**src/rtl/median_win_sched.sv**
```systemverilog
// rtl/median_win_sched.sv - frame scheduler feeding 3x3 windows to a median unit and writing results
//
// Ports:
//   clk, rst            clock and synchronous active-high reset
//   start               begin one frame (sampled only while idle)
//   busy, done          frame in progress / one-cycle completion pulse
//   rd_en, rd_addr      source frame buffer read strobe and address
//   rd_data             source data, valid the cycle after rd_en
//   win                 9-slot window to the median unit, slot k = [k*DW +: DW]
//   med_en              one-cycle median unit enable
//   med_dout            median unit result, valid MED_LAT cycles after med_en is sampled
//   wr_en, wr_addr      destination frame buffer write strobe and address (y*IMG_W+x)
//   wr_data             destination data: median for interior pixels, centre pixel for border pixels

module median_win_sched #(
    parameter int DW      = 12,
    parameter int IMG_W   = 640,
    parameter int IMG_H   = 480,
    parameter int AW      = 19,
    parameter int MED_LAT = 3
) (
    input  logic            clk,
    input  logic            rst,
    input  logic            start,
    output logic            busy,
    output logic            done,
    output logic            rd_en,
    output logic [AW-1:0]   rd_addr,
    input  logic [DW-1:0]   rd_data,
    output logic [9*DW-1:0] win,
    output logic            med_en,
    input  logic [DW-1:0]   med_dout,
    output logic            wr_en,
    output logic [AW-1:0]   wr_addr,
    output logic [DW-1:0]   wr_data
);

    localparam int XW = (IMG_W > 1) ? $clog2(IMG_W) : 1;
    localparam int YW = (IMG_H > 1) ? $clog2(IMG_H) : 1;
    localparam int LW = (MED_LAT > 2) ? $clog2(MED_LAT) : 1;

    localparam logic [AW-1:0] W_A    = AW'(IMG_W);
    localparam logic [XW-1:0] X_LAST = XW'(IMG_W - 1);
    localparam logic [YW-1:0] Y_LAST = YW'(IMG_H - 1);

    typedef enum logic [2:0] {
        S_IDLE,
        S_READ,
        S_CAPTURE,
        S_FIRE,
        S_WAIT,
        S_WRITE,
        S_DONE
    } state_t;

    state_t          state;
    logic [XW-1:0]   x;
    logic [YW-1:0]   y;
    logic [3:0]      k;
    logic [AW-1:0]   pix_addr;   // running y*IMG_W+x, advanced once per written pixel
    logic            edge_px;    // current pixel lies on the frame border
    logic [LW-1:0]   wait_cnt;
    logic [DW-1:0]   win_r [9];
    logic [DW-1:0]   wr_data_r;

    logic [XW-1:0]   nxt_x;
    logic [YW-1:0]   nxt_y;
    logic [AW-1:0]   nxt_addr;
    logic            nxt_edge;
    logic            last_px;

    // Offset of window slot kk from the centre address, modulo 2^AW.
    function automatic logic [AW-1:0] slot_off(input logic [3:0] kk);
        logic [AW-1:0] row;
        logic [AW-1:0] col;
        case (kk)
            4'd0, 4'd1, 4'd2: row = '0 - W_A;
            4'd3, 4'd4, 4'd5: row = '0;
            default:          row = W_A;
        endcase
        case (kk)
            4'd0, 4'd3, 4'd6: col = {AW{1'b1}};
            4'd1, 4'd4, 4'd7: col = '0;
            default:          col = AW'(1);
        endcase
        return row + col;
    endfunction

    function automatic logic is_edge(input logic [XW-1:0] xx, input logic [YW-1:0] yy);
        return (xx == '0) || (xx == X_LAST) || (yy == '0) || (yy == Y_LAST);
    endfunction

    for (genvar i = 0; i < 9; i++) begin : g_win
        assign win[i*DW +: DW] = win_r[i];
    end

    // Interior results come straight from the median unit during the write cycle;
    // border pixels use the centre word captured earlier.
    assign wr_data = (wr_en && !edge_px) ? med_dout : wr_data_r;

    always_comb begin
        last_px  = (x == X_LAST) && (y == Y_LAST);
        nxt_x    = x + XW'(1);
        nxt_y    = y;
        if (x == X_LAST) begin
            nxt_x = '0;
            nxt_y = y + YW'(1);
        end
        nxt_addr = pix_addr + AW'(1);
        nxt_edge = is_edge(nxt_x, nxt_y);
    end

    always_ff @(posedge clk) begin
        if (rst) begin
            state     <= S_IDLE;
            x         <= '0;
            y         <= '0;
            k         <= '0;
            pix_addr  <= '0;
            edge_px   <= 1'b0;
            wait_cnt  <= '0;
            for (int i = 0; i < 9; i++) win_r[i] <= '0;
            wr_data_r <= '0;
            busy      <= 1'b0;
            done      <= 1'b0;
            rd_en     <= 1'b0;
            rd_addr   <= '0;
            med_en    <= 1'b0;
            wr_en     <= 1'b0;
            wr_addr   <= '0;
        end else begin
            case (state)
                S_IDLE: begin
                    if (start) begin
                        // Pixel (0,0) is always a border pixel: only its centre is read.
                        state    <= S_READ;
                        x        <= '0;
                        y        <= '0;
                        k        <= 4'd4;
                        pix_addr <= '0;
                        edge_px  <= 1'b1;
                        busy     <= 1'b1;
                        rd_en    <= 1'b1;
                        rd_addr  <= '0;
                    end
                end

                S_READ: begin
                    // Data arriving now belongs to the slot requested last cycle.
                    if (!edge_px && k != 4'd0) win_r[k - 4'd1] <= rd_data;
                    if (edge_px || k == 4'd8) begin
                        state <= S_CAPTURE;
                        rd_en <= 1'b0;
                    end else begin
                        k       <= k + 4'd1;
                        rd_addr <= pix_addr + slot_off(k + 4'd1);
                    end
                end

                S_CAPTURE: begin
                    win_r[k] <= rd_data;
                    if (edge_px) begin
                        state     <= S_WRITE;
                        wr_en     <= 1'b1;
                        wr_addr   <= pix_addr;
                        wr_data_r <= rd_data;
                    end else begin
                        state  <= S_FIRE;
                        med_en <= 1'b1;
                    end
                end

                S_FIRE: begin
                    med_en <= 1'b0;
                    if (MED_LAT <= 1) begin
                        state   <= S_WRITE;
                        wr_en   <= 1'b1;
                        wr_addr <= pix_addr;
                    end else begin
                        state    <= S_WAIT;
                        wait_cnt <= LW'(MED_LAT - 2);
                    end
                end

                S_WAIT: begin
                    if (wait_cnt == '0) begin
                        state   <= S_WRITE;
                        wr_en   <= 1'b1;
                        wr_addr <= pix_addr;
                    end else begin
                        wait_cnt <= wait_cnt - LW'(1);
                    end
                end

                S_WRITE: begin
                    wr_en <= 1'b0;
                    if (last_px) begin
                        state    <= S_DONE;
                        x        <= '0;
                        y        <= '0;
                        pix_addr <= '0;
                        done     <= 1'b1;
                        busy     <= 1'b0;
                    end else begin
                        state    <= S_READ;
                        x        <= nxt_x;
                        y        <= nxt_y;
                        pix_addr <= nxt_addr;
                        edge_px  <= nxt_edge;
                        k        <= nxt_edge ? 4'd4 : 4'd0;
                        rd_en    <= 1'b1;
                        rd_addr  <= nxt_edge ? nxt_addr : nxt_addr + slot_off(4'd0);
                    end
                end

                S_DONE: begin
                    done  <= 1'b0;
                    state <= S_IDLE;
                end

                default: state <= S_IDLE;
            endcase
        end
    end

endmodule

```
**config.mk**
```make
export PLATFORM = ihp-sg13g2
export DESIGN_NAME = median_win_sched
export DESIGN_NICKNAME = d
export VERILOG_FILES = /design/src/rtl/median_win_sched.sv
export SDC_FILE = /design/constraint.sdc
export NUM_CORES = 1
export LEC_CHECK = 0
export BUFFER_PORTS_ARGS = -buffer_cell sg13g2_buf_2
export CAP_MARGIN = 20
export CORE_MARGIN = 20
export CORE_UTILIZATION = 30
export DETAILED_ROUTE_END_ITERATION = 7
export PLACE_DENSITY = 0.48
export SETUP_SLACK_MARGIN = 0.15
export SLEW_MARGIN = 20
export SYNTH_ARGS = -nofsm -noshare
export SYNTH_HDL_FRONTEND = slang
export SYNTH_SLANG_ARGS = --single-unit
```
**constraint.sdc**
```tcl
create_clock -name clk -period 4.9 [get_ports clk]
set_input_delay 0.98 -clock clk [delete_from_list [all_inputs] [get_ports clk]]
set_output_delay 0.98 -clock clk [all_outputs]
set_load 0.02 [all_outputs]
```
# Yosys cells after proc, flatten, opt, wreduce, memory -nomap -nowiden
# Memory sizes are Yosys's and may differ from the RTL's.
# Cells that the tools add are included.
# word_totals
regBits	103
ramBits	108
inputBits	27
output_inout_bits	163
elab_cells	161
mem_count	1
# mem_list
name	depth	word_bits	rd	rd_clocked_by_memory_dff	write_ports	line	source
win_r	9	12	9	0	9	63	logic [DW-1:0] win_r [9];
# op_classes
addsub	9
n_eq_ne	27
n_mux	70
reduce_logical	39
# op_table
operator	n
$mux 19	13
$pmux 19 s2	4
$pmux 19 s3	1
$add 19x19->19	2
$mux 12	3
$mux 10	3
$mux 9	3
$reduce_or 12->1	2
$eq 10x10->1 const B	2
$mux 1	20
$mux 4	5
$pmux 10 s2	1
$add 19x1->19 const B	1
$add 19x19->19 const B	1
$eq 9x9->1 const B	2
$mux 3	6
$ne 2x2->1 const B	9
$pmux 3 s6	1
$pmux 9 s2	1
$eq 4x3->1 const B	4
$reduce_and 3->1	5
$pmux 4 s3	1
$reduce_or 3->1	4
$add 10x1->10 const B	1
other kinds (27)	50

# Depth between registers and ports, before layout
# Gate-level depths: netlist of the first run.
# logic_depth
ltp_word	11
mapped_depth	16
depth_no_buf	10

# Least setup slack after synthesis of the first run
# Ideal clock, no wire load.
# synth_path
kind	input -> register
startpoint	input port start
endpoint	register rd_addr[15]
t_arrival_ps	2327
t_required_ps	4779
path_slack_ps	2452
stages	13
cell_sequence	nor2b_1 > nand2b_1 > a21oi_1 > buf_1 > o21ai_1 > buf_2 > and2_1 > buf_4 > nor2_2 > nand2_1 > or3_1 > a21oi_1 > nand3b_1
# synth_via
elab_chain_len	2
# synth_lines
item	line	source
from (decl)	24	input logic start,
$ne 2x2->1 (no source line)	--	
$reduce_and 4->1 (no source line)	--	
to (signal assigned)	156	rd_addr <= pix_addr + slot_off(k + 4'd1);
to (signal assigned)	212	rd_addr <= nxt_edge ? nxt_addr : nxt_addr + slot_off(4'd0);
to (decl)	28	output logic [AW-1:0] rd_addr,
# No other way between the ends.
# A chain may end at the register's enable or synchronous reset.

# Final worst setup path of the first run
# Same ends and word-level chain as after synthesis.

==> results.toml, run 1 <==
[run_status]
status = "complete, no violations"

[floorplanning]
fp.dieH_um = 311
dieArea_mm2 = 0.0968
die_x_um = 311
core_mm2 = 0.0727
tap_cells = 0
rows = 71
initial_core_util_pct = 30.4
io_pins = 190

[routing]
route.metal3.wl_mm = 25.0
wirelength_mm = 54.8
ant_nets = 0
drt-metal2-wl_mm = 28.9
drc = 0
maxUsedRoutingLayer = "Metal4"
drtPass1Iterations = 4
vias = 10796
drt_iter0_markers = 480
wl_metal4_um = 968
via_per_inst = 5.82
wl_per_cell_um = 29.5

[synthesis]
synth_warnings = 1
synth_area_leaders = "dfrbpq_1, nand2_1, mux2_1, o21ai_1, a21oi_1"
avgSynthCellArea_um2 = 15.4
dominantRegCellSynth = "dfrbpq_1"
netlist.area_leader.share_pct = 46.9
synth_area_mm2 = 0.0221
seq_area_frac_synth_pct = 46.9
ys_seq_elements = 211
synth_top_cell_by_area = "dfrbpq_1"
syn_inst = 1435
synth.distinct_cells = 39

[grt]
grt_pass1_wl_mm = 82.4
gr-total-overflow = 0
antenna_found_initial = 0
grt_pass1_vias = 11161
track_usage_pct = 7.24
grt_max_degree = 9

[clock_tree]
clkTransAtPathRegs_ns = 0.03
cts-root-buf = "buf_8"
cts_resized = 0
clk_latency_ns = 0.31
cts_max_level = 2
cts_setup_buffers = 0
clkSinkCount = 211
cts_tree = "built"
cts_max_path_buffers = 3
numCtsBuffers = 32
postCtsHoldBufs = 0

[cells_and_area]
mostFrequentLayoutCell = "nand2_1"
num-nets-final = 1882
ff_latch_area_mm2 = 0.0103
drive_gt1_share_pct = 12.7
area_growth_pct = 19.8
multi_input_area_mm2 = 0.0102
fin_area_mm2 = 0.0264
diodes = 0
instances_no_fill = 1855
fillerInstances = 4746
final_cell_mix = "nand2_1, dfrbpq_1, tiehi"

[setup_path]
endpoint_kind = "flop"
worstSetupStartpointType = "input pin"
worstPathRequired_ns = 5.10
arrival_ns = 2.98
cp_max_fo = 8
worstSetupPathType = "in -> reg"

[placed_design]
place.gp.congestion = 0.537
hpwlAfterDp_mm = 42.9
place_area_mm2 = 0.0250
portBuffers = 189
post-place-cells = 1821

[sta]
finalCriticalPeriod_ns = 2.78
skew_ns = 0.0116
fmax_mhz = 359
worst_pin_slew_ns = 0.763
whs_ns = 0.282
drv_slew = 0
fanout_violations = 0
slew_headroom_pct = 69.6
rsz0062_at_grt = "no"
finalSetupViolations = 0
tns_ns = 0
hold_viol = 0
finalCritPeriodShare_pct = 56.8

[pwr]
switchingPower_uw = 791
irDropWorstVdd_v = 0.00601
p_leak_uw = 2.99
sw_frac_of_total_pct = 18.8
power_frac_clock_pct = 34.7
combPwrFrac_pct = 8.5
power_frac_seq_pct = 56.7
p_int_uw = 3420
power_density_mw_per_mm2 = 159

[worst_hold_path]
min_path_type = "reg -> reg"

[job]
maxCapViolCount = 0
## synth_stat cells, types with 2 or more instances
master and number:
nand2_1 218, dfrbpq_1 211, o21ai_1 131, a21oi_1 115
buf_1 108, nor2_1 105, mux2_1 84, nor2b_1 77
inv_1 40, nor3_1 39, a22oi_1 35, buf_2 33
nand3_1 33, and2_1 29, a221oi_1 24, xnor2_1 20
nand4_1 18, a21o_1 15, nand2b_1 14, nor4_1 13
and3_1 11, nand3b_1 9, or2_1 9, buf_4 7
xor2_1 6, and4_1 5, or4_1 5, or3_1 4
nor2_2 3, nor4_2 3, buf_16 2, nor3_2 2
## critical path: stages
cell	delay, ns
buf_2	0.05
nor2b_1	0.20
nand2b_1	0.13
a21oi_1	0.29
o21ai_1	0.31
and2_1	0.18
nor2_2	0.18
nand2_1	0.16
buf_1	0.18
or3_1	0.17
a21oi_1	0.07
nand3b_1	0.08
## area by class of cell
type                    count  area share [%]
repair buffers            327            10.3
multi-input cells        1031            38.6
clock buffers              34            5.42
flip-flops and latches    211            39.1
inverters                  41           0.851
tie cells                 211            5.79
## power by group through the flow
stage / registers (uW) / clock network, uW / logic (uW)
2_1_floorplan: 2420 / 0 / 244
3_3_place_gp: 2410 / 0 / 360
3_5_place_dp: 2410 / 0 / 361
4_1_cts: 2390 / 1500 / 362
5_1_grt: 2390 / 1560 / 404
6_report: 2390 / 1460 / 360
## per-layer routing
metal / up-vias / global-route usage (%)
Metal1: 5698 / -
Metal2: 4957 / 17.6
Metal3: 141 / 11.9
Metal4: 0 / 0
Metal5: - / 0
## path summary, 6_finish.rpt
path	startpoint	endpoint	slack, ns	depth (start not counted)
worst max-delay path	start	rd_addr[15]	2.12	12
worst min-delay path	rd_addr[17]	rd_addr[17]	0.28	2
worst max register to register	k[0]	rd_addr[18]	2.22	13
worst min register to register	rd_addr[17]	rd_addr[17]	0.28	2
## cells by family (layout without fill, tap and decap cells)
group           count (synthesis)  in the layout  synth area share, %
flops                         211            211                 46.9
other cells                     1            211               0.0329
compound gates                322            322                 14.4
simple gates                  599            599                 23.2
buf+inv                       192            402                 6.91
xor+xnor                       26             26                 1.71
mux                            84             84                 6.91
## flip-flops by register name, summed over array words and instances, names as in the netlist, 2 cells and up
register and flops:
wait_cnt 2, wr_addr 19, rd_addr 19, win_r 108, pix_addr 19, y 9
state 3, wr_data_r 12, x 10, k 4
## stage by stage
stage               setup WS [ns]  total power [uW]  utilization (%)
global placement             1.93              2770             34.4
global route                 1.97              4360             36.4
CTS                          2.20              4250             36.4
floorplan                    2.45              2660                -
finish                       2.12              4220             36.4
detailed placement           1.85              2770             34.4
(Power assumes the default switching activity.)
==> run 2, diff against run 1 <==
--- a/config.mk
+++ b/config.mk
@@ -10,7 +10,7 @@
 export CORE_MARGIN = 20
 export CORE_UTILIZATION = 30
 export DETAILED_ROUTE_END_ITERATION = 7
-export PLACE_DENSITY = 0.48
+export PLACE_DENSITY = 0.5
 export SETUP_SLACK_MARGIN = 0.15
 export SLEW_MARGIN = 20
 export SYNTH_ARGS = -nofsm -noshare
==> constraint.sdc (replaced) <==
create_clock -name clk -period 2.55 [get_ports clk]
set_input_delay 0.51 -clock clk [delete_from_list [all_inputs] [get_ports clk]]
set_output_delay 0.51 -clock clk [all_outputs]
set_load 0.02 [all_outputs]
==> run 2 against run 1 <==
Against the previous run: cell area is 1.0% higher; clock-buffer cell count stayed put; sequential power is 92% higher; final cell count is 1.7% higher; sequential share of layout area is 0.39 points lower; power is 92% higher; register-to-register slack worse by 1.9 ns; non-clock buffer count is 31 higher; global-route usage hardly changed; clock power is 92% higher; utilization is 0.37 points higher; via count is 2.0% higher; largest cell class unchanged; largest power group unchanged.
==> results.toml, run 2 (synthesized netlist as in run 1, its figures left out) <==
[run_status]
status = "complete, no violations"

[pwr]
switchingPower_uw = 1530
power_frac_clock_pct = 34.7
power_density_mw_per_mm2 = 304
combPwrFrac_pct = 8.7
power_frac_seq_pct = 56.6
sw_frac_of_total_pct = 18.8
p_int_uw = 6580
irDropWorstVdd_v = 0.00379
p_leak_uw = 2.98

[routing]
wl_per_cell_um = 29.2
drtPass1Iterations = 4
drt_iter0_markers = 516
vias = 11008
drc = 0
wirelength_mm = 55.2
ant_nets = 0
via_per_inst = 5.84

[setup_path]
critPathSlowestCell = "dfrbpq_1"
critical_path.top_delay_family = "buffers and inverters"
worst-path-stages = 13
arrival_ns = 2.42
path_cells = "buf_1 > buf_1 > nand3_1 > buf_1 > nor2_1 > a221oi_1 > o21ai_1 > buf_2 > nor3_2 > a21o_2 > mux2_1 > a221oi_1 > nor4_2"
worstPathRequired_ns = 2.76
cp_max_fo = 8
endpoint_kind = "flop"
crit_buf_inv = 4
worstSetupPathType = "reg -> reg"
path_common_cell = "buf_1"
r2r_cells = 13
worstSetupStartpointType = "flop"
slowest_delay_ns = 0.25

[sta]
hold_viol = 0
rsz0062_at_grt = "no"
skew_ns = 0.00870
finalCritPeriodShare_pct = 86.8
finalCriticalPeriod_ns = 2.21
whs_ns = 0.282
slew_headroom_pct = 82.2
worst_pin_slew_ns = 0.447
fmax_mhz = 452
drv_slew = 0
fanout_violations = 0
finalSetupViolations = 0
tns_ns = 0

[grt]
antenna_found_initial = 0
grt_max_degree = 9
gr-total-overflow = 0
grt_pass1_wl_mm = 82.3
track_usage_pct = 7.29
grt_pass1_vias = 11083

[cells_and_area]
regMostFlops = "win_r"
fillerInstances = 4721
instances_no_fill = 1886
area_growth_pct = 21.0
mostFrequentLayoutCell = "nand2_1"
ff_latch_area_mm2 = 0.0103
drive_gt1_share_pct = 13.0
multi_input_area_mm2 = 0.0102
diodes = 0
num-nets-final = 1913
fin_area_mm2 = 0.0267
largest_reg_flops = 108
final_cell_mix = "nand2_1, dfrbpq_1, tiehi"

[placed_design]
hpwlAfterDp_mm = 43.6
place_area_mm2 = 0.0252
portBuffers = 189
post-place-cells = 1845
place.gp.congestion = 0.550

[floorplanning]
initial_core_util_pct = 30.4
rows = 71
tap_cells = 0
dieArea_mm2 = 0.0968
fp.dieH_um = 311
io_pins = 190
core_mm2 = 0.0727
die_x_um = 311

[clock_tree]
cts_max_level = 2
clkTransAtPathRegs_ns = 0.03
cts_tree = "built"
cts_resized = 0
postCtsHoldBufs = 0
cts_setup_buffers = 0
cts_max_path_buffers = 3
clk_latency_ns = 0.33
cts-root-buf = "buf_8"
clkSinkCount = 211
numCtsBuffers = 32

[worst_hold_path]
min_path_type = "reg -> reg"
min_path_cells = 2

[job]
maxCapViolCount = 0
-- run 2: final cells by class --
class                      instances  share of cell area, %
sequential                       211                   38.7
multi-input combinational       1031                   38.2
timing repair buffer             358                   11.2
tie                              211                   5.73
clock buffer                      34                   5.37
inverter                          41                  0.843
-- run 2: through the flow --
step / total power, uW / util, % / worst slack [ns]
final: 8110 / 36.8 / 0.337
after floorplan: 5110 / - / 0.572
after detailed placement: 5340 / 34.7 / 0.283
after CTS: 8160 / 36.6 / 0.262
after global routing: 8370 / 36.8 / 0.179
after global placement: 5340 / 34.7 / 0.276
-- run 2: path summary, 6_finish.rpt --
check	from	slack, ns	to
worst max-delay path	k[0]	0.34	rd_addr[18]
worst min-delay path	rd_addr[12]	0.28	rd_addr[12]
worst max register to register	k[0]	0.34	rd_addr[18]
worst min register to register	rd_addr[12]	0.28	rd_addr[12]
-- run 2: power by group through the flow --
| stage | sequential, uW | clock [uW] | combinational (uW) |
|---|---|---|---|
| finish | 4590 | 2810 | 708 |
| CTS | 4590 | 2860 | 710 |
| floorplan | 4640 | 0 | 468 |
| global placement | 4630 | 0 | 709 |
| detailed placement | 4630 | 0 | 707 |
| global route | 4600 | 2980 | 795 |
-- run 2: per-layer routing --
layer / wire length (um) / global-route usage, %
Metal2: 28900 / 17.5
Metal3: 25100 / 12.1
Metal4: 1170 / 0.0393
Metal5: 0 / 0
-- run 2: worst register-to-register path, stage delays in order, from the launching register on --
cell,delay [ns]
dfrbpq_1,0.25
buf_1,0.19
buf_1,0.20
nand3_1,0.18
buf_1,0.20
nor2_1,0.09
a221oi_1,0.07
o21ai_1,0.19
buf_2,0.14
nor3_2,0.04
a21o_2,0.17
mux2_1,0.13
a221oi_1,0.16
nor4_2,0.08
==> run 3, diff against run 2 <==
--- a/config.mk
+++ b/config.mk
@@ -7,12 +7,14 @@
 export LEC_CHECK = 0
 export BUFFER_PORTS_ARGS = -buffer_cell sg13g2_buf_2
 export CAP_MARGIN = 20
+export CORE_ASPECT_RATIO = 0.75
 export CORE_MARGIN = 20
 export CORE_UTILIZATION = 30
+export CTS_BUF_LIST = sg13g2_buf_16
 export DETAILED_ROUTE_END_ITERATION = 7
 export PLACE_DENSITY = 0.5
 export SETUP_SLACK_MARGIN = 0.15
-export SLEW_MARGIN = 20
+export SLEW_MARGIN = 25
 export SYNTH_ARGS = -nofsm -noshare
 export SYNTH_HDL_FRONTEND = slang
 export SYNTH_SLANG_ARGS = --single-unit
==> run 3 against run 2 <==
Against the previous run: clock-buffer cell count stayed put; power rose by 2.2%; combinational power increased by 1%; cell area is 0.84% higher; routed wire length increased by 2.0%; largest power group unchanged; maximum frequency shrank 2.7%; final cell count is 0.64% higher; first-iteration DRC count down 2.9%; critical path depth unchanged; sequential power barely moved.
==> results.toml, run 3 (synthesized netlist as in run 1, its figures left out) <==
[run_status]
status = "complete, no violations"

[routing]
vias = 10866
drc = 0
maxUsedRoutingLayer = "Metal4"
wirelength_mm = 56.3
drtPass1Iterations = 4
ant_nets = 0
wl_metal4_um = 909
via_per_inst = 5.72
drt_iter0_markers = 501
drt-metal2-wl_mm = 27.5
route.metal3.wl_mm = 27.9
wl_per_cell_um = 29.6

[sta]
finalSetupViolations = 0
whs_ns = 0.285
drv_slew = 0
worst_pin_slew_ns = 0.481
skew_ns = 0.0114
slew_headroom_pct = 80.8
rsz0062_at_grt = "no"
hold_viol = 0
fanout_violations = 0
layout_setup_ws_ns = 0.275
fmax_mhz = 440
finalCritPeriodShare_pct = 89.2
tns_ns = 0
finalCriticalPeriod_ns = 2.28

[pwr]
p_leak_uw = 2.93
power_density_mw_per_mm2 = 308
combPwrFrac_pct = 8.6
irDropWorstVdd_v = 0.00404
power_frac_seq_pct = 55.4
p_total_uw = 8290
switchingPower_uw = 1550
p_int_uw = 6740
sw_frac_of_total_pct = 18.7
power_frac_clock_pct = 35.9

[job]
maxCapViolCount = 0

[clock_tree]
cts_tree = "built"
postCtsHoldBufs = 0
cts-root-buf = "buf_16"
numCtsBuffers = 32
cts_max_path_buffers = 3
clkSinkCount = 211
clkTransAtPathRegs_ns = 0.03
clk_latency_ns = 0.26
cts_max_level = 2

[setup_path]
endpoint_kind = "flop"
worstPathRequired_ns = 2.69
critPathSlowestCell = "and4_2"
path_cells = "buf_2 > and4_2 > nand4_1 > buf_2 > buf_1 > nor4_2 > and3_1 > and2_1 > a21oi_1 > xnor2_1 > a221oi_1 > and3_1 > nor4_2"
worstSetupStartpointType = "flop"
slowest_delay_ns = 0.27
cp_max_fo = 8
worstSetupPathType = "reg -> reg"
arrival_ns = 2.41

[grt]
track_usage_pct = 7.40
antenna_found_initial = 0
grt_pass1_wl_mm = 84.9
gr-total-overflow = 0
grt_pass1_vias = 11685
grt_max_degree = 9

[placed_design]
post-place-cells = 1853
portBuffers = 189
pre_cts_ws_ns = 0.162
hpwlAfterDp_mm = 44.7
place.gp.congestion = 0.548

[floorplanning]
dieArea_mm2 = 0.0971
die_x_um = 353
rows = 61
core_mm2 = 0.0722
fp.dieH_um = 275
io_pins = 190
initial_core_util_pct = 30.6
tap_cells = 0

[cells_and_area]
drive_gt1_share_pct = 13.4
diodes = 0
instances_no_fill = 1898
num-nets-final = 1925
fillerInstances = 4725
mostFrequentLayoutCell = "nand2_1"
final_cell_mix = "nand2_1, dfrbpq_1, tiehi"
largest_reg_flops = 108
area_growth_pct = 22.0
regMostFlops = "win_r"

[worst_hold_path]
min_path_type = "reg -> reg"
## run 3: repair_timing
item	CTS	global route
setup buffers	2	9
resized for setup	0	3
setup endpoints to repair	1	6
pin swaps	1	5
## run 3: worst paths after layout
path | cells past startpoint | endpoint | from | slack [ns]
max | 13 | rd_addr[18] | pix_addr[3] | 0.27
min | 2 | rd_addr[17] | rd_addr[17] | 0.28
max reg2reg | 13 | rd_addr[18] | pix_addr[3] | 0.27
min reg2reg | 2 | rd_addr[17] | rd_addr[17] | 0.28
## run 3: power groups by stage
| stage | combinational (uW) | sequential [uW] | clock, uW |
|---|---|---|---|
| floorplan | 468 | 4640 | 0 |
| global placement | 712 | 4640 | 0 |
| detailed placement | 712 | 4640 | 0 |
| CTS | 715 | 4600 | 3040 |
| global route | 800 | 4600 | 3170 |
| finish | 715 | 4600 | 2980 |
## run 3: routing by layer
| metal | track usage, % | vias to the layer above |
|---|---|---|
| Metal5 | 0 | - |
| Metal3 | 13.6 | 161 |
| Metal2 | 16.2 | 4944 |
| Metal4 | 0.0738 | 0 |
| Metal1 | - | 5761 |
## run 3: through the flow
stage	utilization, %	instance area, um2
final	37.3	26900
after global routing	37.3	26900
after CTS	37.2	26800
after detailed placement	35.0	25300
after global placement	35.0	25300
after floorplan	-	23600
## run 3: area by class of cell
class | count | area, um2 | area share [%]
tie cells | 211 | 1530 | 5.69
repair buffers | 370 | 3090 | 11.5
multi-input cells | 1031 | 10200 | 37.9
flip-flops and latches | 211 | 10300 | 38.4
clock buffers | 34 | 1540 | 5.73
inverters | 41 | 225 | 0.836
## run 3: critical path, delay by kind of cell, from the launching register on
| kind | cells | cell delay [ns] |
|---|---|---|
| AOI/OAI and AO/OA | 2 | 0.34 |
| xor gates and xnor gates | 1 | 0.15 |
| buffers and inverters | 3 | 0.33 |
| DFF | 1 | 0.21 |
| and+or+nand+nor | 7 | 1.12 |
